This run uses the IHP SG13G2 PDK with a modified .lib file. The gates' delay, capacitance and power values were changed, so the results differ from those of the original IHP SG13G2. The other PDK files (.lef, .gds, wire RC) are unchanged.

<file path="src/rtl/mem_access_stage_if.sv">
// Data-memory bus between the memory-access stage (master) and the memory (slave).
interface mem_access_stage_if;
  logic        dmem_req;
  logic        dmem_we;
  logic [63:0] dmem_addr;
  logic [63:0] dmem_wdata;
  logic [7:0]  dmem_bmask;
  logic        dmem_ack;
  logic [63:0] dmem_rdata;

  modport master (
    output dmem_req, dmem_we, dmem_addr, dmem_wdata, dmem_bmask,
    input  dmem_ack, dmem_rdata
  );

  modport slave (
    input  dmem_req, dmem_we, dmem_addr, dmem_wdata, dmem_bmask,
    output dmem_ack, dmem_rdata
  );
endinterface

</file>
<file path="src/rtl/mem_access_stage.sv">
// Memory-access pipeline stage: turns load/store instructions into single
// requests on the data-memory bus, waits for the ack (bounded by MAX_WAIT),
// and presents the load result or pass-through value to writeback.
module mem_access_stage #(
  parameter real DELAY    = 0.05,
  parameter int  MAX_WAIT = 16
) (
  input  logic               clk,
  input  logic               reset,
  input  logic [63:0]        MemALUOut,
  input  logic [63:0]        MemDb,
  input  logic               MemValid,
  input  logic               MemRead,
  input  logic               MemWrite,
  input  logic               MemByte,
  mem_access_stage_if.master dmem,
  output logic [63:0]        MemOut,
  output logic               MemStall,
  output logic               MemDone,
  output logic               MemMisaligned,
  output logic               MemBusErr
);

  // DELAY only matters for gate primitives; this block has none, so only
  // sanity-check it at elaboration.
  if (DELAY < 0.0) begin : g_delay_check
    $error("mem_access_stage: DELAY must be non-negative");
  end

  localparam int CW = $clog2(MAX_WAIT + 1);
  localparam logic [CW-1:0] LastWait = CW'(MAX_WAIT - 1);

  typedef enum logic [1:0] {
    IDLE = 2'd0,
    REQ  = 2'd1,
    DONE = 2'd2
  } state_t;

  state_t          state_q, state_d;
  logic [63:0]     addr_q, addr_d;
  logic [63:0]     wdata_q, wdata_d;
  logic [7:0]      bmask_q, bmask_d;
  logic            we_q, we_d;
  logic            byte_q, byte_d;
  logic [2:0]      lane_q, lane_d;
  logic [CW-1:0]   wait_q, wait_d;
  logic [63:0]     cap_q, cap_d;
  logic            mis_q, mis_d;
  logic            berr_q, berr_d;

  logic            access_s;
  logic            misalign_s;
  logic            aligned_s;
  logic [7:0]      bmask_s;
  logic [63:0]     wdata_s;
  logic [63:0]     lane_shift_s;
  logic [63:0]     load_data_s;

  assign access_s   = MemValid & (MemRead | MemWrite);
  assign misalign_s = access_s & ~MemByte & (MemALUOut[2:0] != 3'b000);
  assign aligned_s  = access_s & ~misalign_s;

  // Byte enables and lane-replicated write data for the incoming access.
  always_comb begin
    bmask_s = 8'hFF;
    wdata_s = MemDb;
    if (MemByte) begin
      bmask_s = 8'h01 << MemALUOut[2:0];
      wdata_s = {8{MemDb[7:0]}};
    end else begin
      bmask_s = 8'hFF;
      wdata_s = MemDb;
    end
  end

  // Select the addressed byte lane (zero-extended) or the whole doubleword.
  assign lane_shift_s = dmem.dmem_rdata >> {lane_q, 3'b000};
  always_comb begin
    load_data_s = dmem.dmem_rdata;
    if (byte_q) begin
      load_data_s = {56'd0, lane_shift_s[7:0]};
    end else begin
      load_data_s = dmem.dmem_rdata;
    end
  end

  // State and datapath registers with synchronous reset.
  always_ff @(posedge clk) begin
    if (reset) begin
      state_q <= IDLE;
      addr_q  <= 64'd0;
      wdata_q <= 64'd0;
      bmask_q <= 8'd0;
      we_q    <= 1'b0;
      byte_q  <= 1'b0;
      lane_q  <= 3'd0;
      wait_q  <= '0;
      cap_q   <= 64'd0;
      mis_q   <= 1'b0;
      berr_q  <= 1'b0;
    end else begin
      state_q <= state_d;
      addr_q  <= addr_d;
      wdata_q <= wdata_d;
      bmask_q <= bmask_d;
      we_q    <= we_d;
      byte_q  <= byte_d;
      lane_q  <= lane_d;
      wait_q  <= wait_d;
      cap_q   <= cap_d;
      mis_q   <= mis_d;
      berr_q  <= berr_d;
    end
  end

  // Next-state logic: launch, wait for ack or timeout, then one DONE cycle.
  always_comb begin
    state_d = state_q;
    addr_d  = addr_q;
    wdata_d = wdata_q;
    bmask_d = bmask_q;
    we_d    = we_q;
    byte_d  = byte_q;
    lane_d  = lane_q;
    wait_d  = wait_q;
    cap_d   = cap_q;
    mis_d   = mis_q;
    berr_d  = berr_q;
    case (state_q)
      IDLE: begin
        if (aligned_s) begin
          state_d = REQ;
          addr_d  = {MemALUOut[63:3], 3'b000};
          wdata_d = wdata_s;
          bmask_d = bmask_s;
          we_d    = MemWrite;
          byte_d  = MemByte;
          lane_d  = MemALUOut[2:0];
          wait_d  = '0;
        end else if (misalign_s) begin
          mis_d = 1'b1;
        end else begin
          state_d = IDLE;
        end
      end
      REQ: begin
        // An ack on the last allowed cycle still wins over the timeout.
        if (dmem.dmem_ack) begin
          state_d = DONE;
          cap_d   = we_q ? 64'd0 : load_data_s;
        end else if (wait_q == LastWait) begin
          state_d = DONE;
          cap_d   = 64'd0;
          berr_d  = 1'b1;
        end else begin
          wait_d = wait_q + {{(CW-1){1'b0}}, 1'b1};
        end
      end
      DONE: begin
        state_d = IDLE;
      end
      default: begin
        state_d = IDLE;
      end
    endcase
  end

  // Pipeline-facing outputs: stall and the value handed to writeback.
  always_comb begin
    MemStall = 1'b0;
    MemOut   = MemALUOut;
    case (state_q)
      IDLE: begin
        MemStall = aligned_s;
        if (misalign_s && !MemWrite) begin
          MemOut = 64'd0;
        end else begin
          MemOut = MemALUOut;
        end
      end
      REQ: begin
        MemStall = 1'b1;
        MemOut   = MemALUOut;
      end
      DONE: begin
        MemStall = 1'b0;
        MemOut   = we_q ? MemALUOut : cap_q;
      end
      default: begin
        MemStall = 1'b0;
        MemOut   = MemALUOut;
      end
    endcase
  end

  assign dmem.dmem_req   = (state_q == REQ);
  assign dmem.dmem_we    = we_q;
  assign dmem.dmem_addr  = addr_q;
  assign dmem.dmem_wdata = wdata_q;
  assign dmem.dmem_bmask = bmask_q;
  assign MemDone         = (state_q == DONE);
  assign MemMisaligned   = mis_q;
  assign MemBusErr       = berr_q;

endmodule

</file>
<file path="src/flat_wrapper.sv">
// flat-port wrapper written by rule: the top's interface ports become plain ports
module mem_access_stage_flat 
#(
  parameter real DELAY    = 0.05,
  parameter int  MAX_WAIT = 16
)
  (clk, reset, MemALUOut, MemDb, MemValid, MemRead, MemWrite, MemByte, MemOut, MemStall, MemDone, MemMisaligned, MemBusErr, dmem_dmem_req, dmem_dmem_we, dmem_dmem_addr, dmem_dmem_wdata, dmem_dmem_bmask, dmem_dmem_ack, dmem_dmem_rdata);
  mem_access_stage_if dmem_i ();
  input  logic clk;
  input  logic reset;
  input  logic [63:0] MemALUOut;
  input  logic [63:0] MemDb;
  input  logic MemValid;
  input  logic MemRead;
  input  logic MemWrite;
  input  logic MemByte;
  output logic [63:0] MemOut;
  output logic MemStall;
  output logic MemDone;
  output logic MemMisaligned;
  output logic MemBusErr;
  output wire logic [$bits(dmem_i.dmem_req)-1:0] dmem_dmem_req;
  output wire logic [$bits(dmem_i.dmem_we)-1:0] dmem_dmem_we;
  output wire logic [$bits(dmem_i.dmem_addr)-1:0] dmem_dmem_addr;
  output wire logic [$bits(dmem_i.dmem_wdata)-1:0] dmem_dmem_wdata;
  output wire logic [$bits(dmem_i.dmem_bmask)-1:0] dmem_dmem_bmask;
  input wire logic [$bits(dmem_i.dmem_ack)-1:0] dmem_dmem_ack;
  input wire logic [$bits(dmem_i.dmem_rdata)-1:0] dmem_dmem_rdata;
  assign dmem_dmem_req = dmem_i.dmem_req;
  assign dmem_dmem_we = dmem_i.dmem_we;
  assign dmem_dmem_addr = dmem_i.dmem_addr;
  assign dmem_dmem_wdata = dmem_i.dmem_wdata;
  assign dmem_dmem_bmask = dmem_i.dmem_bmask;
  assign dmem_i.dmem_ack = dmem_dmem_ack;
  assign dmem_i.dmem_rdata = dmem_dmem_rdata;
  mem_access_stage #(.DELAY(DELAY), .MAX_WAIT(MAX_WAIT)) u_core (.clk(clk), .reset(reset), .MemALUOut(MemALUOut), .MemDb(MemDb), .MemValid(MemValid), .MemRead(MemRead), .MemWrite(MemWrite), .MemByte(MemByte), .dmem(dmem_i), .MemOut(MemOut), .MemStall(MemStall), .MemDone(MemDone), .MemMisaligned(MemMisaligned), .MemBusErr(MemBusErr));
endmodule
</file>
<file path="config.mk">
export PLATFORM = ihp-sg13g2
export DESIGN_NAME = mem_access_stage_flat
export DESIGN_NICKNAME = d
export VERILOG_FILES = /design/src/rtl/mem_access_stage_if.sv /design/src/rtl/mem_access_stage.sv /design/src/flat_wrapper.sv
export SDC_FILE = /design/constraint.sdc
export NUM_CORES = 1
export LEC_CHECK = 0
export BUFFER_PORTS_ARGS = -buffer_cell sg13g2_buf_2
export CORE_UTILIZATION = 47
export DETAILED_ROUTE_END_ITERATION = 10
export HOLD_SLACK_MARGIN = 0.02
export LIB_FILES = /design/modified/sg13g2_stdcell_typ_1p20V_25C.lib
export PLACE_DENSITY = 0.83
export SYNTH_ARGS = -nofsm -noshare
export SYNTH_HDL_FRONTEND = slang
export SYNTH_SLANG_ARGS = --single-unit
</file>
<file path="constraint.sdc">
create_clock -name clk -period 1.21 [get_ports clk]
set_input_delay 0.363 -clock clk [delete_from_list [all_inputs] [get_ports clk]]
set_output_delay 0.363 -clock clk [all_outputs]
set_load 0.01 [all_outputs]
</file>
<file path="ihp-sg13g2_excerpts/config.mk">
# From ihp-sg13g2/config.mk (excerpt)
# The design's config.mk overrides what is set with ?=.
export DONT_USE_CELLS += \
sg13g2_lgcp_1 \
sg13g2_sighold \
sg13g2_slgcp_1 \
sg13g2_dfrbp_2
export IO_PLACER_V ?= Metal2
export IO_PLACER_H ?= Metal3
export MIN_ROUTING_LAYER    ?= Metal2
export MAX_ROUTING_LAYER    ?= Metal5
</file>
<file path="ihp-sg13g2_excerpts/tech.lef">
# From ihp-sg13g2/lef/sg13g2_tech.lef (excerpt)
LAYER Metal1
  TYPE ROUTING ;
  DIRECTION HORIZONTAL ;
  PITCH 0.42 ;
  WIDTH 0.16 ;
END Metal1
LAYER Metal2
  TYPE ROUTING ;
  DIRECTION VERTICAL ;
  PITCH 0.48 ;
  WIDTH 0.20 ;
END Metal2
LAYER Metal3
  TYPE ROUTING ;
  DIRECTION HORIZONTAL ;
  PITCH 0.42 ;
  WIDTH 0.20 ;
END Metal3
LAYER Metal4
  TYPE ROUTING ;
  DIRECTION VERTICAL ;
  PITCH 0.48 ;
  WIDTH 0.20 ;
END Metal4
LAYER Metal5
  TYPE ROUTING ;
  DIRECTION HORIZONTAL ;
  PITCH 0.42 ;
  WIDTH 0.20 ;
END Metal5
# From ihp-sg13g2/lef/sg13g2_stdcell.lef (excerpt)
SITE CoreSite
  CLASS CORE ;
  SIZE 0.48 BY 3.78 ;
END CoreSite
</file>
<file path="ihp-sg13g2_excerpts/setRC.tcl">
# From ihp-sg13g2/setRC.tcl (excerpt)
# kohm/um and pF/um, for estimates until the routed wires are extracted.
set_layer_rc -layer Metal2 -resistance 2.53519E-03 -capacitance 1.69121E-04
set_layer_rc -layer Metal3 -resistance 1.54329E-03 -capacitance 1.82832E-04
set_layer_rc -layer Metal4 -resistance 6.31424E-04 -capacitance 1.66454E-04
set_layer_rc -layer Metal5 -resistance 6.84051E-04 -capacitance 8.57431E-05
set_wire_rc -signal -resistance 2.07259E-03 -capacitance 1.73072E-04
set_wire_rc -clock -resistance 2.48603E-03 -capacitance 1.44812E-04
</file>
<file path="ihp-sg13g2_excerpts/modified/cells.lib">
/* modified .lib: these are not the original PDK's values */
/* Excerpt of the modified library that the flow read. It holds, for a selection of cell families,
   the type with the most total area after synthesis (run 1). Some cells of the worst setup path
   after layout (run 1) are included. Delay tables are given for some arcs of that path, cut to the
   rows and columns near its slews and loads. Of an arc's conditions, only those that set its delay
   on the path are kept. The other tables are samples, cut to their first index points. Everything
   else is left out. */
/* /design/modified/sg13g2_stdcell_typ_1p20V_25C.lib (modified) */
library (sg13g2_stdcell_typ_1p20V_25C) {
  delay_model : table_lookup;
  capacitive_load_unit (1,pf);
  leakage_power_unit : "1pW";
  time_unit : "1ns";
  voltage_unit : "1V";
  nom_voltage : 1.2;
  power_lut_template (POWER_7x7ds1) {
    variable_1 : input_transition_time;
    variable_2 : total_output_net_capacitance;
  }
  lu_table_template (TIMING_DELAY_7x7ds1) {
    variable_1 : input_net_transition;
    variable_2 : total_output_net_capacitance;
  }
  power_lut_template (passive_POWER_7x1ds1) {
    variable_1 : input_transition_time;
  }
  cell (sg13g2_a22oi_1) {
    area : 10.8486;
    cell_leakage_power : 49.9914;
    pin (Y) {
      direction : "output";
      function : "!((A1*A2)+(B1*B2))";
      timing () {
        related_pin : "B2";
        timing_sense : negative_unate;
        timing_type : combinational;
        when : "(A1 * !A2)";
        cell_rise (TIMING_DELAY_7x7ds1) {
          index_1 ("0.0186, 0.0966");
          index_2 ("0.001, 0.0234, 0.039");
          values ( \
            "0.0278598, 0.103336, 0.154663", \
            "0.0437294, 0.123492, 0.175017" \
          );
        }
      }
    }
    pin (A1) {
      direction : "input";
      capacitance : 0.00254496;
    }
    pin (A2) {
      direction : "input";
      capacitance : 0.00253847;
    }
    pin (B1) {
      direction : "input";
      capacitance : 0.00249105;
    }
    pin (B2) {
      direction : "input";
      capacitance : 0.00247262;
    }
  }
  cell (sg13g2_and2_1) {
    area : 9.072;
    cell_leakage_power : 57.7962;
    pin (X) {
      direction : "output";
      function : "(A*B)";
      timing () {
        related_pin : "A";
        timing_sense : positive_unate;
        timing_type : combinational;
        cell_rise (TIMING_DELAY_7x7ds1) {
          index_1 ("0.0186, 0.0966, 0.174");
          index_2 ("0.001, 0.0234, 0.039");
          values ( \
            "0.0483972, 0.0986099, 0.130513", \
            "0.0718957, 0.122819, 0.154667", \
            "0.087316, 0.138842, 0.170855" \
          );
        }
      }
    }
    pin (A) {
      direction : "input";
      capacitance : 0.0020849;
    }
    pin (B) {
      direction : "input";
      capacitance : 0.00207962;
    }
  }
  cell (sg13g2_buf_2) {
    area : 9.072;
    pin (X) {
      direction : "output";
      function : "A";
      timing () {
        related_pin : "A";
        timing_sense : positive_unate;
        timing_type : combinational;
        cell_fall (TIMING_DELAY_7x7ds1) {
          index_1 ("0.0186, 0.0966");
          index_2 ("0.001, 0.0468");
          values ( \
            "0.0354077, 0.0710894", \
            "0.0564506, 0.0928864" \
          );
        }
      }
    }
    pin (A) {
      direction : "input";
      capacitance : 0.00269784;
    }
  }
  cell (sg13g2_buf_8) {
    area : 23.5872;
    cell_leakage_power : 304.784;
    pin (X) {
      direction : "output";
      function : "A";
      timing () {
        related_pin : "A";
        timing_sense : positive_unate;
        timing_type : combinational;
        cell_fall (TIMING_DELAY_7x7ds1) {
          index_1 ("0.0186, 0.0966");
          index_2 ("0.001, 0.1872");
          values ( \
            "0.0365637, 0.0745787", \
            "0.0581148, 0.0968316" \
          );
        }
      }
    }
    pin (A) {
      direction : "input";
      capacitance : 0.00882275;
    }
  }
  cell (sg13g2_dfrbpq_1) {
    area : 48.9888;
    cell_leakage_power : 342.046;
    pin (Q) {
      direction : "output";
      function : "IQ";
      timing () {
        related_pin : "CLK";
        timing_sense : non_unate;
        timing_type : rising_edge;
        cell_rise (TIMING_DELAY_7x7ds1) {
          index_1 ("0.0186, 0.0966, 0.174");
          index_2 ("0.001, 0.0234");
          values ( \
            "0.115671, 0.163951", \
            "0.143473, 0.192179", \
            "0.162468, 0.211085" \
          );
        }
      }
    }
    pin (CLK) {
      direction : "input";
      capacitance : 0.00307434;
      internal_power () {
        rise_power (passive_POWER_7x1ds1) {
          index_1 ("0.0186, 0.0966");
          values ( \
            "0.0132562, 0.0127926" \
          );
        }
      }
    }
    pin (D) {
      direction : "input";
      capacitance : 0.00157578;
    }
    pin (RESET_B) {
      direction : "input";
      capacitance : 0.00564619;
    }
    ff (IQ,IQN) {
      clear : "RESET_B'";
      clocked_on : "CLK";
      next_state : "D";
    }
  }
  cell (sg13g2_inv_1) {
    area : 5.4432;
    cell_leakage_power : 43.4722;
    pin (Y) {
      direction : "output";
      function : "!(A)";
      timing () {
        related_pin : "A";
        timing_sense : negative_unate;
        timing_type : combinational;
        cell_fall (TIMING_DELAY_7x7ds1) {
          index_1 ("0.0186, 0.0966");
          index_2 ("0.001, 0.0234");
          values ( \
            "0.0165036, 0.059883", \
            "0.0329379, 0.0978155" \
          );
        }
      }
    }
    pin (A) {
      direction : "input";
      capacitance : 0.00318287;
    }
  }
  cell (sg13g2_inv_8) {
    area : 18.144;
    pin (Y) {
      direction : "output";
      function : "!(A)";
      timing () {
        related_pin : "A";
        timing_sense : negative_unate;
        timing_type : combinational;
        cell_fall (TIMING_DELAY_7x7ds1) {
          index_1 ("0.0186, 0.0966");
          index_2 ("0.001, 0.1872");
          values ( \
            "0.0132278, 0.060021", \
            "0.0258004, 0.0978454" \
          );
        }
      }
    }
    pin (A) {
      direction : "input";
      capacitance : 0.0249203;
    }
  }
  cell (sg13g2_mux4_1) {
    area : 38.1024;
    cell_leakage_power : 302.234;
    pin (X) {
      direction : "output";
      function : "(A0*(!S0*!S1))+(A1*(S0*!S1))+(A2*(!S0*S1))+(A3*(S0*S1))";
      timing () {
        related_pin : "A0";
        timing_sense : positive_unate;
        timing_type : combinational;
        cell_rise (TIMING_DELAY_7x7ds1) {
          index_1 ("0.0186, 0.0966");
          index_2 ("0.001, 0.0234");
          values ( \
            "0.0769961, 0.121618", \
            "0.0954498, 0.140147" \
          );
        }
      }
    }
    pin (A0) {
      direction : "input";
      capacitance : 0.00306064;
    }
    pin (A1) {
      direction : "input";
      capacitance : 0.00303571;
    }
    pin (A2) {
      direction : "input";
      capacitance : 0.00305916;
    }
    pin (A3) {
      direction : "input";
      capacitance : 0.00312709;
    }
    pin (S0) {
      direction : "input";
      capacitance : 0.00907366;
    }
    pin (S1) {
      direction : "input";
      capacitance : 0.00551985;
    }
  }
  cell (sg13g2_nand2_1) {
    area : 7.2576;
    cell_leakage_power : 55.247;
    pin (Y) {
      direction : "output";
      function : "!(A*B)";
      timing () {
        related_pin : "A";
        timing_sense : negative_unate;
        timing_type : combinational;
        cell_rise (TIMING_DELAY_7x7ds1) {
          index_1 ("0.0186, 0.0966");
          index_2 ("0.001, 0.0234, 0.039");
          values ( \
            "0.0213549, 0.0816487, 0.12229", \
            "0.0410833, 0.121742, 0.163834" \
          );
        }
      }
      internal_power () {
        related_pin : "B";
        rise_power (POWER_7x7ds1) {
          index_1 ("0.0186, 0.0966, 0.174");
          index_2 ("0.001, 0.0234");
          values ( \
            "0.00132352, 0.00142363", \
            "0.00122002, 0.00133127", \
            "0.00129895, 0.00128942" \
          );
        }
      }
    }
    pin (A) {
      direction : "input";
      capacitance : 0.0032611;
    }
    pin (B) {
      direction : "input";
      capacitance : 0.00336528;
    }
  }
  cell (sg13g2_nor3_2) {
    area : 16.3296;
    cell_leakage_power : 79.8553;
    pin (Y) {
      direction : "output";
      function : "!(A+B+C)";
    }
    pin (A) {
      direction : "input";
      capacitance : 0.00570209;
    }
    pin (B) {
      direction : "input";
      capacitance : 0.00569428;
    }
    pin (C) {
      direction : "input";
      capacitance : 0.00551613;
    }
  }
  cell (sg13g2_nor4_2) {
    area : 21.7728;
    pin (Y) {
      direction : "output";
      function : "!(A+B+C+D)";
      timing () {
        related_pin : "A";
        timing_sense : negative_unate;
        timing_type : combinational;
        cell_rise (TIMING_DELAY_7x7ds1) {
          index_1 ("0.0186, 0.0966");
          index_2 ("0.001, 0.0468");
          values ( \
            "0.0911873, 0.316613", \
            "0.112061, 0.337938" \
          );
        }
      }
    }
    pin (A) {
      direction : "input";
      capacitance : 0.00570129;
    }
    pin (B) {
      direction : "input";
      capacitance : 0.00565999;
    }
    pin (C) {
      direction : "input";
      capacitance : 0.00561534;
    }
    pin (D) {
      direction : "input";
      capacitance : 0.00547863;
    }
  }
  cell (sg13g2_o21ai_1) {
    area : 9.072;
    cell_leakage_power : 45.5904;
    pin (Y) {
      direction : "output";
      function : "!((A1+A2)*B1)";
      timing () {
        related_pin : "A1";
        timing_sense : negative_unate;
        timing_type : combinational;
        cell_rise (TIMING_DELAY_7x7ds1) {
          index_1 ("0.0186, 0.0966, 0.174");
          index_2 ("0.001, 0.0234");
          values ( \
            "0.0447838, 0.14983", \
            "0.0638834, 0.171541", \
            "0.0763023, 0.190123" \
          );
        }
      }
      internal_power () {
        related_pin : "B1";
        rise_power (POWER_7x7ds1) {
          index_1 ("0.0186, 0.0966");
          index_2 ("0.001, 0.0234, 0.039");
          values ( \
            "0.00181245, 0.00236207, 0.00235391", \
            "0.00164831, 0.00210947, 0.00215118" \
          );
        }
      }
    }
    pin (A1) {
      direction : "input";
      capacitance : 0.00310183;
    }
    pin (A2) {
      direction : "input";
      capacitance : 0.00307335;
    }
    pin (B1) {
      direction : "input";
      capacitance : 0.00295286;
    }
  }
  cell (sg13g2_or4_1) {
    area : 14.5152;
    cell_leakage_power : 60.8134;
    pin (X) {
      direction : "output";
      function : "(A+B+C+D)";
      timing () {
        related_pin : "A";
        timing_sense : positive_unate;
        timing_type : combinational;
        cell_rise (TIMING_DELAY_7x7ds1) {
          index_1 ("0.0186, 0.0966");
          index_2 ("0.001, 0.0234, 0.039");
          values ( \
            "0.060795, 0.123472, 0.163238", \
            "0.099567, 0.162106, 0.201886" \
          );
        }
      }
    }
    pin (A) {
      direction : "input";
      capacitance : 0.00217379;
    }
    pin (B) {
      direction : "input";
      capacitance : 0.00209761;
    }
    pin (C) {
      direction : "input";
      capacitance : 0.00207009;
    }
    pin (D) {
      direction : "input";
      capacitance : 0.00200112;
    }
  }
  cell (sg13g2_tiehi) {
    area : 7.2576;
    cell_leakage_power : 33.0977;
    pin (L_HI) {
      direction : "output";
      function : "1";
    }
  }
  cell (sg13g2_xnor2_1) {
    area : 14.5152;
    cell_leakage_power : 83.7498;
    pin (Y) {
      direction : "output";
      function : "!(A^B)";
      timing () {
        related_pin : "A";
        timing_sense : non_unate;
        timing_type : combinational;
        cell_rise (TIMING_DELAY_7x7ds1) {
          index_1 ("0.0186, 0.0966, 0.174");
          index_2 ("0.001, 0.0234");
          values ( \
            "0.0516763, 0.177094", \
            "0.0778409, 0.207654", \
            "0.0940948, 0.234049" \
          );
        }
      }
    }
    pin (A) {
      direction : "input";
      capacitance : 0.00556557;
    }
    pin (B) {
      direction : "input";
      capacitance : 0.00503743;
    }
  }
}
</file>
The following results are with the modified .lib, not the original.
Use of the excerpt's cells after synthesis (run 1)
{"lib_cell": "dfrbpq_1", "count": 211, "area_um2": 10336.6}
{"lib_cell": "nand2_1", "count": 165, "area_um2": 1197.5}
{"lib_cell": "o21ai_1", "count": 115, "area_um2": 1043.3}
{"lib_cell": "nor3_2", "count": 62, "area_um2": 1012.4}
{"lib_cell": "inv_1", "count": 183, "area_um2": 996.1}
{"lib_cell": "a22oi_1", "count": 75, "area_um2": 813.6}
{"lib_cell": "mux4_1", "count": 16, "area_um2": 609.6}
{"lib_cell": "buf_8", "count": 21, "area_um2": 495.3}
{"lib_cell": "buf_2", "count": 13, "area_um2": 117.9}
{"lib_cell": "and2_1", "count": 5, "area_um2": 45.4}
{"lib_cell": "nor4_2", "count": 2, "area_um2": 43.5}
{"lib_cell": "or4_1", "count": 1, "area_um2": 14.5}
{"lib_cell": "xnor2_1", "count": 1, "area_um2": 14.5}
{"lib_cell": "tiehi", "count": 1, "area_um2": 7.3}
{"lib_cell": "other types (18)", "count": 386, "area_um2": 3676.0}
{"lib_cell": "total", "count": 1257, "area_um2": 20423.7}

Cell delays on the worst setup path of the routed design (run 1)
With extracted wires. A load is pins plus wire; the timer also models wire resistance, so a delay can differ from the table's value at that load.
{"block": "layout_path_start", "path_kind": "input to output", "port_arrival_ns": 0.3630}
{"lib_cell": "buf_16", "arc": "A -> X", "edge_in_out": "rise -> rise", "input_wire_delay_ns": 0.0004, "input_slew_ns": 0.0007, "fanout": 2, "load_cap_pF": 0.0363, "arc_delay_ns": 0.0313}
{"lib_cell": "inv_8", "arc": "A -> Y", "edge_in_out": "rise -> fall", "input_wire_delay_ns": 0.0008, "input_slew_ns": 0.0126, "fanout": 1, "load_cap_pF": 0.0071, "arc_delay_ns": 0.0137}
{"lib_cell": "nor4_2", "arc": "A -> Y", "edge_in_out": "fall -> rise", "input_wire_delay_ns": 0.0001, "input_slew_ns": 0.0070, "fanout": 1, "load_cap_pF": 0.0175, "arc_delay_ns": 0.1692}
{"lib_cell": "a21oi_2", "arc": "A1 -> Y", "edge_in_out": "rise -> fall", "input_wire_delay_ns": 0.0005, "input_slew_ns": 0.1634, "fanout": 1, "load_cap_pF": 0.0128, "arc_delay_ns": 0.0635}
{"lib_cell": "buf_8", "arc": "A -> X", "edge_in_out": "fall -> fall", "input_wire_delay_ns": 0.0002, "input_slew_ns": 0.0437, "fanout": 4, "load_cap_pF": 0.0817, "arc_delay_ns": 0.0588}
{"lib_cell": "buf_16", "arc": "A -> X", "edge_in_out": "fall -> fall", "input_wire_delay_ns": 0.0021, "input_slew_ns": 0.0270, "fanout": 5, "load_cap_pF": 0.0588, "arc_delay_ns": 0.0447}
{"lib_cell": "buf_16", "arc": "A -> X", "edge_in_out": "fall -> fall", "input_wire_delay_ns": 0.0006, "input_slew_ns": 0.0154, "fanout": 5, "load_cap_pF": 0.0185, "arc_delay_ns": 0.0375}
{"lib_cell": "a22oi_1", "arc": "B2 -> Y", "edge_in_out": "fall -> rise", "input_wire_delay_ns": 0.0003, "input_slew_ns": 0.0112, "fanout": 1, "load_cap_pF": 0.0078, "arc_delay_ns": 0.0493}
{"lib_cell": "inv_1", "arc": "A -> Y", "edge_in_out": "rise -> fall", "input_wire_delay_ns": 0.0001, "input_slew_ns": 0.0580, "fanout": 1, "load_cap_pF": 0.0069, "arc_delay_ns": 0.0390}
{"lib_cell": "buf_2", "arc": "A -> X", "edge_in_out": "fall -> fall", "input_wire_delay_ns": 0.0001, "input_slew_ns": 0.0279, "fanout": 1, "load_cap_pF": 0.0125, "arc_delay_ns": 0.0468}
{"block": "layout_capture", "t_arrival_ns": 0.9220, "required_ns": 0.8470, "path_slack_ns": -0.0750}

The following results are with the modified .lib, not the original.
==> results of run 1 <==
==> critical path, delay by kind of cell <==
kind | cells | cell delay (ns)
buffers and inverters | 7 | 0.27
and+or+nand+nor | 1 | 0.17
AOI/OAI and AO/OA | 2 | 0.11
==> sequential cells by signal, summed over array words and instances (netlist names) <==
signal	cells
u_core.wait_q	5
u_core.byte_q	1
u_core.dmem.dmem_bmask	8
u_core.MemMisaligned	1
u_core.dmem.dmem_addr	61
u_core.dmem.dmem_we	1
u_core.state_q	2
u_core.MemBusErr	1
u_core.dmem.dmem_wdata	64
u_core.lane_q	3
u_core.cap_q	64
==> area by class of cell <==
| class | instances | area (sq um) | area share [%] |
|---|---|---|---|
| sequential | 211 | 10300 | 37.7 |
| tie | 214 | 1550 | 5.66 |
| multi-input combinational | 761 | 7710 | 28.1 |
| inverter | 184 | 1020 | 3.71 |
| clock buffer | 34 | 1430 | 5.22 |
| timing repair buffer | 565 | 5410 | 19.7 |
==> final timing paths <==
path | slack [ns] | startpoint | to | cells past startpoint
worst max-delay path | -0.08 | MemRead | MemOut[29] | 10
worst min-delay path | 0.19 | u_core.MemMisaligned | u_core.MemMisaligned | 2
worst max register to register | 0.17 | u_core.state_q[0] | u_core.dmem.dmem_addr[20] | 11
worst min register to register | 0.19 | u_core.MemMisaligned | u_core.MemMisaligned | 2
==> Yosys cell counts (all sizes together) (4+ instances only) <==
library cell | count | area (sq um)
a21oi | 86 | 780
a22oi | 75 | 814
and2 | 5 | 45.4
buf | 99 | 1390
dfrbpq | 211 | 10300
inv | 184 | 1010
mux4 | 16 | 610
nand2 | 216 | 1750
nand2b | 5 | 61.7
nand3 | 19 | 172
nand3b | 9 | 114
nor2 | 132 | 1030
nor2b | 7 | 63.5
nor3 | 68 | 1070
nor4 | 4 | 65.3
o21ai | 115 | 1040
==> power breakdown <==
group | internal [uW] | switching, uW
clock | 3910 | 2140
sequential | 11900 | 129
combinational | 804 | 1120
==> through the flow <==
| step | hold WS, ns | area (sq um) | TNS [ns] | setup slack [ns] | utilization [%] |
|---|---|---|---|---|---|
| after floorplan | 0.190 | 22000 | 0 | 0.00647 | - |
| after global placement | 0.192 | 25700 | -6.21 | -0.120 | 60.6 |
| after detailed placement | 0.191 | 25700 | -7.74 | -0.148 | 60.6 |
| after CTS | 0.195 | 27400 | -2.56 | -0.0593 | 64.7 |
| after global routing | 0.212 | 27500 | -6.99 | -0.133 | 64.7 |
| final | 0.195 | 27500 | -3.42 | -0.0750 | 64.7 |
==> per-layer routing <==
metal	global-route usage, %	part of all wire (%)	wire [um]
Metal2	29.3	51	28300
Metal3	19.8	46	25500
Metal4	0.221	3.6	2040
Metal5	0	0.23	131
==> cells by family after synthesis <==
logic type / count (synthesis) / synth area share [%]
simple gates: 467 / 21.5
buf+inv: 283 / 11.8
compound gates: 276 / 12.9
flops: 211 / 50.6
mux: 16 / 2.98
xor+xnor: 2 / 0.142
other cells: 2 / 0.0711
==> what timing repair did <==
action / in CTS / in global routing
gates resized for setup: 28 / 3
pin swaps: 56 / 10
setup buffers: 0 / 1
cloned: 0 / 0
setup endpoints to repair: 64 / 64
==> metrics, run 1 <==
outcome=finished with violations; failing checks=negative setup slack; CTS buffer count=32; Netlist cell types=32; H-tree lvl count=2; total congestion overflow=0; die height=243 um; Power Dens Cells=727 nW/um^2; Longest Clk Path Bufs=3; RSZ-0062 raised after global routing=yes; Setup crit start kind=primary input; synthesized area per cell=16.3 sq um; most frequent CP cell=buf_16; Placer Congestion=0.626; cells along the critical path=buf_16, inv_8, nor4_2, a21oi_2, buf_8, buf_16, buf_16, a22oi_1, inv_1, buf_2; crit end category=output pin; row cnt=54; total clock sinks=~210; Post-Layout Cell Count=just under 2,000; mapped cell area=20,400 sq um; post-layout min period=1.29 ns; Fillers=a little over 2,000; Worst Tran Pin Value=approximately 0.3 ns; Final Hold Fails=0; Synth Warn #=1; Setup CP Type=primary input to output pin; max cap viols=0; GRT Total Usage=12.1%; worst vdd ir=~18,000 uV; CP arrival=about 0.9 ns; Synth Flop Type=dfrbpq_1; clock transition at the registers of the reported paths=0.01 ns; ANT cells=0; Vias/cell=5.54; Area Growth Syn to Fin=34.4%; maximum clock rate=778 MHz; initial antenna violation count=0; CP max stage cell=nor4_2; number of global-route vias before repair=11,100; Port Buffers=401; Initial Util=48.1%; Worst path max stage delay=between 0.15 and 0.2 ns; Pwr Total=20,000 uW; full die area=~60,000 sq um; Worst EP required=0.85 ns; WL/cell=approximately 28 um; Core ar.=42,400 sq um; Final setup viols=64; DRT Wirelength=about 56,000 um; cell count after placement=1,934; Synth Instances=approximately 1,300; max-fanout violation count=0; Skew-Pair Late Insertion Delay=0.16 ns; DR pass1 iterations=7; first-pass GRT wire length=82,400 um; Leak=0.626 uW; Die Wd=243 um; io pins=~400; Max-slew headroom=87.8%; CP Max Fanout=5; Hold Path Class=flop to flop; DRT antenna net count=0; commonest non-fill, non-tap cells in the layout=buf_2 (430), tiehi (211), dfrbpq_1 (209), inv_1 (182), nand2_1 (164); Slew Limit Fails=0; synthesis-stage register bit count=211; net count reported at finish=2,168; hpwl dp=46,600 um; CTS root buf=buf_8; share of layout cells above drive strength 1=32.5%; CTS tree=done; detailed-route DRC error count=0; DR vias=10,900; Final Skew=0.00592 ns; commonest non-fill, non-tap cell in the layout=buf_2; largest net degree at the start of global routing=9; sequential-to-total area share from yosys stat=50.6%; tap cells=0; final setup margin=-0.0750 ns; Hold Buf Count CTS=0; initial DRC count=780; Period Utilization, post-route=106%
No activity file was read; power rests on OpenSTA's default activity.
==> run 2, diff against run 1 <==
--- a/config.mk
+++ b/config.mk
@@ -5,12 +5,14 @@
 export SDC_FILE = /design/constraint.sdc
 export NUM_CORES = 1
 export LEC_CHECK = 0
+export ABC_AREA = 1
 export BUFFER_PORTS_ARGS = -buffer_cell sg13g2_buf_2
 export CORE_UTILIZATION = 47
 export DETAILED_ROUTE_END_ITERATION = 10
 export HOLD_SLACK_MARGIN = 0.02
 export LIB_FILES = /design/modified/sg13g2_stdcell_typ_1p20V_25C.lib
-export PLACE_DENSITY = 0.83
+export PLACE_DENSITY = 0.78
+export SETUP_SLACK_MARGIN = 0.15
 export SYNTH_ARGS = -nofsm -noshare
 export SYNTH_HDL_FRONTEND = slang
 export SYNTH_SLANG_ARGS = --single-unit
The following results are with the modified .lib, not the original.
==> metrics, run 2 <==
outcome=finished with violations; failing checks=negative setup slack; Max-slew headroom=87.4% (-0.39 points); max cap viols=0 (unchanged); Skew-Pair Late Insertion Delay=0.17 ns (about the same); Reg2Reg Setup Slack=0.16 ns (about the same); most frequent CP cell=buf_1; Leak=0.540 uW (-14%); Longest Clk Path Bufs=3 (unchanged); H-tree lvl count=2 (unchanged); area fraction of the dominant cell type after synthesis=50.4% (-0.19 points); Worst path max stage delay=0.11 ns (-0.06 ns); ANT cells=0 (unchanged); complex-gate fraction of the synthesized area=25.1% (+12 points); Layout Utilization=72.8% (+8.1 points); Setup CP Type=primary input to flop; cell count after placement=2,156 (+11%); Core ar.=42,500 sq um (+0.23%); die height=244 um (+0.16%); post-synthesis simple-gate area fraction=11.8% (-9.7 points); crit end category=flop; Synth Flop Type=dfrbpq_1; Area Growth Syn to Fin=51.0%; largest net degree at the start of global routing=9 (unchanged); commonest non-fill, non-tap cell in the layout=buf_2; Vias/cell=5.68 (+2.7%); maximum clock rate=748 MHz (-3.8%); Post-Layout Cell Count=2,250 (+14%); total congestion overflow=0 (unchanged); synthesized area per cell=14.0 sq um (-14%); DRT antenna net count=0 (unchanged); Hold Path Class=flop to flop; CP arrival=1.40 ns (+0.48 ns); DR pass1 iterations=5 (-2); net count reported at finish=2,449 (+13%); worst vdd ir=13,500 uV (-24%); io pins=405 (unchanged); final setup margin=-0.126 ns (-0.0511 ns); Post-synth top cells=o21ai_1 (285), inv_1 (259), dfrbpq_1 (211); Fin Hold WS=0.202 ns (+0.00688 ns); initial DRC count=1,003 (+29%); Worst EP required=1.28 ns (+0.43 ns); CP Max Fanout=6 (+1); hpwl dp=48,600 um (+4.2%); mux share of post-synthesis cell area=0% (-3.0 points); first-pass GRT wire length=88,200 um (+7.1%); mapped cell area=20,500 sq um (+0.38%); pre-CTS worst setup slack=-0.146 ns (+0.00266 ns); detailed-route DRC error count=0 (unchanged); largest family of logic cells by synthesized area=compound AO/OA/AOI/OAI gates; Slew Limit Fails=0 (unchanged); Die Wd=244 um (+0.16%); Worst Tran Pin Value=0.315 ns (+0.00986 ns); Power Dens Cells=695 nW/um^2 (-4.4%); max-fanout violation count=0 (unchanged); commonest non-fill, non-tap cells in the layout=buf_2 (418), o21ai_1 (285), inv_1 (257), dfrbpq_1 (211), tiehi (211); tap cells=0 (unchanged); cells along the critical path=buf_16, inv_8, nand3_1, buf_1, buf_1, buf_1, buf_2, buf_2, buf_2, buf_2, a21oi_2, buf_1, buf_1, buf_1, buf_1, buf_2, buf_16, buf_8, buf_8, buf_16, nor2_2, nand2_2, a21oi_2; Period Utilization, post-route=110% (+4.2 points); Setup crit start kind=primary input; DR vias=12,800 (+17%); Port Buffers=401 (unchanged); Final setup viols=178 (+180%); full die area=59,500 sq um (+0.33%); top-count cell post-synth=o21ai_1; post-synthesis xor/xnor area fraction=0% (-0.14 points); Final Skew=0.00788 ns (+0.00197 ns); number of global-route vias before repair=12,100 (+9.2%); share of layout cells above drive strength 1=27.2% (-5.3 points); WL/cell=28.3 um (-0.48%); CTS root buf=buf_8; Yosys top cell by area=dfrbpq_1; Synth Instances=1,460 (+16%); synthesis-stage register bit count=211 (unchanged); initial antenna violation count=0 (unchanged); RSZ-0062 raised after global routing=yes; Initial Util=48.2% (+0.073 points); sequential-to-total area share from yosys stat=50.4% (-0.19 points); CTS buffer count=32 (unchanged); post-layout min period=1.34 ns (+0.0511 ns); setup TNS=-6.39 ns (-2.97 ns); CTS tree=done; largest cells by area after synthesis=dfrbpq_1 (50%), o21ai_1 (13%), a21oi_1 (7.7%); Placer Congestion=0.588 (-6.1%); GRT Total Usage=12.9% (+0.81 points); clock transition at the registers of the reported paths=0.01 ns (about the same); row cnt=54 (unchanged); top cell family by delay on the critical path=buffers and inverters; worst path bufs/invs=18 (+11); DRT Wirelength=63,700 um (+14%); CP max stage cell=nor2_2; Netlist cell types=28 (-13%); Final Hold Fails=0 (unchanged); Synth Warn #=1 (unchanged); total clock sinks=211 (unchanged)
-- run 2: report_power, final --
group / internal [uW] / switching, uW
combinational: 1610 / 1550
clock: 3910 / 2190
sequential: 12100 / 194
-- run 2: cell type report --
class	instances	area [sq um]
fill	1854	11600
tie	214	1550
sequential	211	10300
clock buffer	34	1430
timing repair buffer	666	8320
multi-input combinational	861	7800
inverter	264	1510
-- run 2: metal layers --
metal	vias up	track usage, %	wire, um
Metal1	6288	-	-
Metal2	5908	32.6	33100
Metal4	12	0.572	3900
Metal3	581	19.8	26600
Metal5	-	0.0589	132
-- run 2: worst paths after layout --
check | from | endpoint | cells past startpoint
max | MemALUOut[1] | u_core.wait_q[3] | 23
min | u_core.MemBusErr | u_core.MemBusErr | 2
min reg2reg | u_core.MemBusErr | u_core.MemBusErr | 2
max reg2reg | u_core.state_q[0] | u_core.wait_q[3] | 15
-- run 2: tightest hold or removal path, stage by stage, from the launching register on --
cell	delay [ns]
dfrbpq_1	0.13
inv_1	0.02
a21oi_1	0.03
-- run 2: cell families after synthesis --
group           Yosys count
compound gates          546
buf+inv                 386
other cells               2
simple gates            315
flops                   211
-- run 2: through the flow --
step | power [uW] | instance area, sq um
after floorplan | 13400 | 22300
after global placement | 14400 | 26300
after detailed placement | 14500 | 26300
after CTS | 21100 | 29800
after global routing | 22000 | 31000
final | 21500 | 31000
-- run 2: what timing repair did --
item / in CTS / in global routing
pin swaps: 163 / 173
hold buffers: 0 / 0
resized for setup: 207 / 87
setup buffers: 16 / 44
setup endpoints to repair: 65 / 238
==> run 3, diff against run 2 <==
--- a/config.mk
+++ b/config.mk
@@ -13,6 +13,7 @@
 export LIB_FILES = /design/modified/sg13g2_stdcell_typ_1p20V_25C.lib
 export PLACE_DENSITY = 0.78
 export SETUP_SLACK_MARGIN = 0.15
+export SKIP_CTS_REPAIR_TIMING = 1
 export SYNTH_ARGS = -nofsm -noshare
 export SYNTH_HDL_FRONTEND = slang
 export SYNTH_SLANG_ARGS = --single-unit
The following results are with the modified .lib, not the original.
==> metrics, run 3 (synthesized netlist as in run 2, its figures left out) <==
outcome=finished with violations; failing checks=negative setup slack; area used by multi-input combinational logic=7600 sq um (-2.5%); worst r2r dst=u_core.dmem.dmem_addr[36]; hold path cells=2 (unchanged); Worst Tran Pin Value=0.282 ns (-0.0324 ns); CP startpoint=MemRead; Final Skew=0.00695 ns (-0.000937 ns); Routed Metal3 length=25,300 um (-4.8%); Longest Clk Path Bufs=3 (unchanged); share of layout cells above drive strength 1=22.4% (-4.8 points); Layout Utilization=66.0% (-6.8 points); Slew Limit Fails=0 (unchanged); Core ar.=42,500 sq um (unchanged); detailed-route DRC error count=0 (unchanged); number of global-route vias before repair=11,900 (-2.2%); cell count after placement=2,156 (unchanged); Port Buffers=401 (unchanged); Initial Util=48.2% (unchanged); Placer Congestion=0.588 (unchanged); Die Wd=244 um (unchanged); Hold Path Class=flop to flop; total clock sinks=211 (unchanged); Final setup viols=64 (-64%); H-tree lvl count=2 (unchanged); Reg2Reg Setup Slack=0.26 ns (+0.10 ns); most frequent CP cell=buf_8; Vias/cell=5.53 (-2.6%); full die area=59,500 sq um (unchanged); net count reported at finish=2,400 (-2.0%); initial antenna violation count=0 (unchanged); Reg area=10,300 sq um (unchanged); DRT Wirelength=58,500 um (-8.2%); Post-Layout Cell Count=2,201 (-2.2%); io pins=405 (unchanged); CP arrival=0.92 ns (-0.48 ns); Setup CP Type=primary input to output pin; first-pass GRT wire length=84,700 um (-4.0%); cells along the critical path=buf_8, o21ai_1, nor2_2, and2_2, a21oi_2, buf_8, buf_16, buf_1, a22oi_1, inv_1, buf_2; final setup margin=-0.0755 ns (+0.0507 ns); Skew-Pair Late Insertion Delay=0.16 ns (about the same); GRT Total Usage=12.4% (-0.55 points); largest net degree at the start of global routing=9 (unchanged); cells on worst reg2reg path=10 (-5); crit end category=output pin; Area Growth Syn to Fin=36.9%; CTS buffer count=32 (unchanged); hpwl dp=48,600 um (unchanged); clock transition at the registers of the reported paths=0.01 ns (about the same); RSZ-0062 raised after global routing=yes; maximum clock rate=778 MHz (+3.9%); die height=244 um (unchanged); ANT cells=0 (unchanged); CTS root buf=buf_8; CP Max Fanout=5 (-1); tap cells=0 (unchanged); max-fanout violation count=0 (unchanged); Pwr Total=20,600 uW (-4.1%); CTS tree=done; CP max stage cell=and2_2; Worst path max stage delay=0.10 ns (about the same); Fin Hold WS=0.201 ns (-0.000986 ns); Fillers=2,182 (+18%); commonest non-fill, non-tap cell in the layout=buf_2; Final Hold Fails=0 (unchanged); worst r2r src=u_core.state_q[1]; max cap viols=0 (unchanged); wire length on Metal4=2950 um (-24%); commonest non-fill, non-tap cells in the layout=buf_2 (413), o21ai_1 (285), inv_1 (257), dfrbpq_1 (211), tiehi (211); row cnt=54 (unchanged); Max-slew headroom=88.7% (+1.3 points); Leak=0.590 uW (+9.1%); worst vdd ir=34,000 uV (+150%); pre-CTS worst setup slack=-0.146 ns (unchanged); worst hold path startpoint=u_core.MemBusErr; Setup crit start kind=primary input; total congestion overflow=0 (unchanged); post-layout min period=1.29 ns (-0.0507 ns); Power Dens Cells=735 nW/um^2 (+5.7%); Metal2 Wirelength=30,100 um (-9.1%); initial DRC count=829 (-17%); Worst EP required=0.85 ns (-0.43 ns); DRT antenna net count=0 (unchanged); DR vias=12,200 (-4.8%); DR pass1 iterations=5 (unchanged); Period Utilization, post-route=106% (-4.2 points); WL/cell=26.6 um (-6.2%); Min-Delay Endpoint=u_core.MemBusErr
## run 3: critical path, delay by kind of cell
kind / cells / cell delay (ns)
AO/OA/AOI/OAI: 3 / 0.14
buffers and inverters: 6 / 0.25
AND/OR/NAND/NOR: 2 / 0.16
## run 3: area by class of cell
type | instances | area share (%)
repair buffers | 617 | 20.2
tie cells | 214 | 5.53
flip-flops and latches | 211 | 36.8
clock buffers | 34 | 5.11
inverters | 264 | 5.27
multi-input cells | 861 | 27.1
## run 3: worst max-delay path by stage
stage | depth (start not counted) | end
2_1_floorplan | 9 | MemOut[10]
4_1_cts | 11 | MemOut[7]
5_1_grt | 11 | MemOut[0]
3_3_place_gp | 11 | MemOut[6]
3_5_place_dp | 11 | MemOut[7]
6_report | 11 | MemOut[0]
## run 3: metal layers
layer   global-route usage [%]  vias to the layer above  part of all wire [%]
Metal1                       -                     6186                     -
Metal2                    30.6                     5533                    51
Metal3                    19.4                      455                    43
Metal4                   0.484                        6                   5.0
Metal5                  0.0589                        -                  0.20
## run 3: power breakdown
group	switching (uW)	internal [uW]
registers	184	12100
clock network	2150	3910
logic	1350	975
## run 3: per-stage QoR
step / instance area (sq um) / setup TNS (ns)
3_5_place_dp: 26300 / -6.56
2_1_floorplan: 22300 / 0
6_report: 28100 / -3.44
3_3_place_gp: 26300 / -4.73
4_1_cts: 27700 / -6.67
5_1_grt: 28100 / -7.07
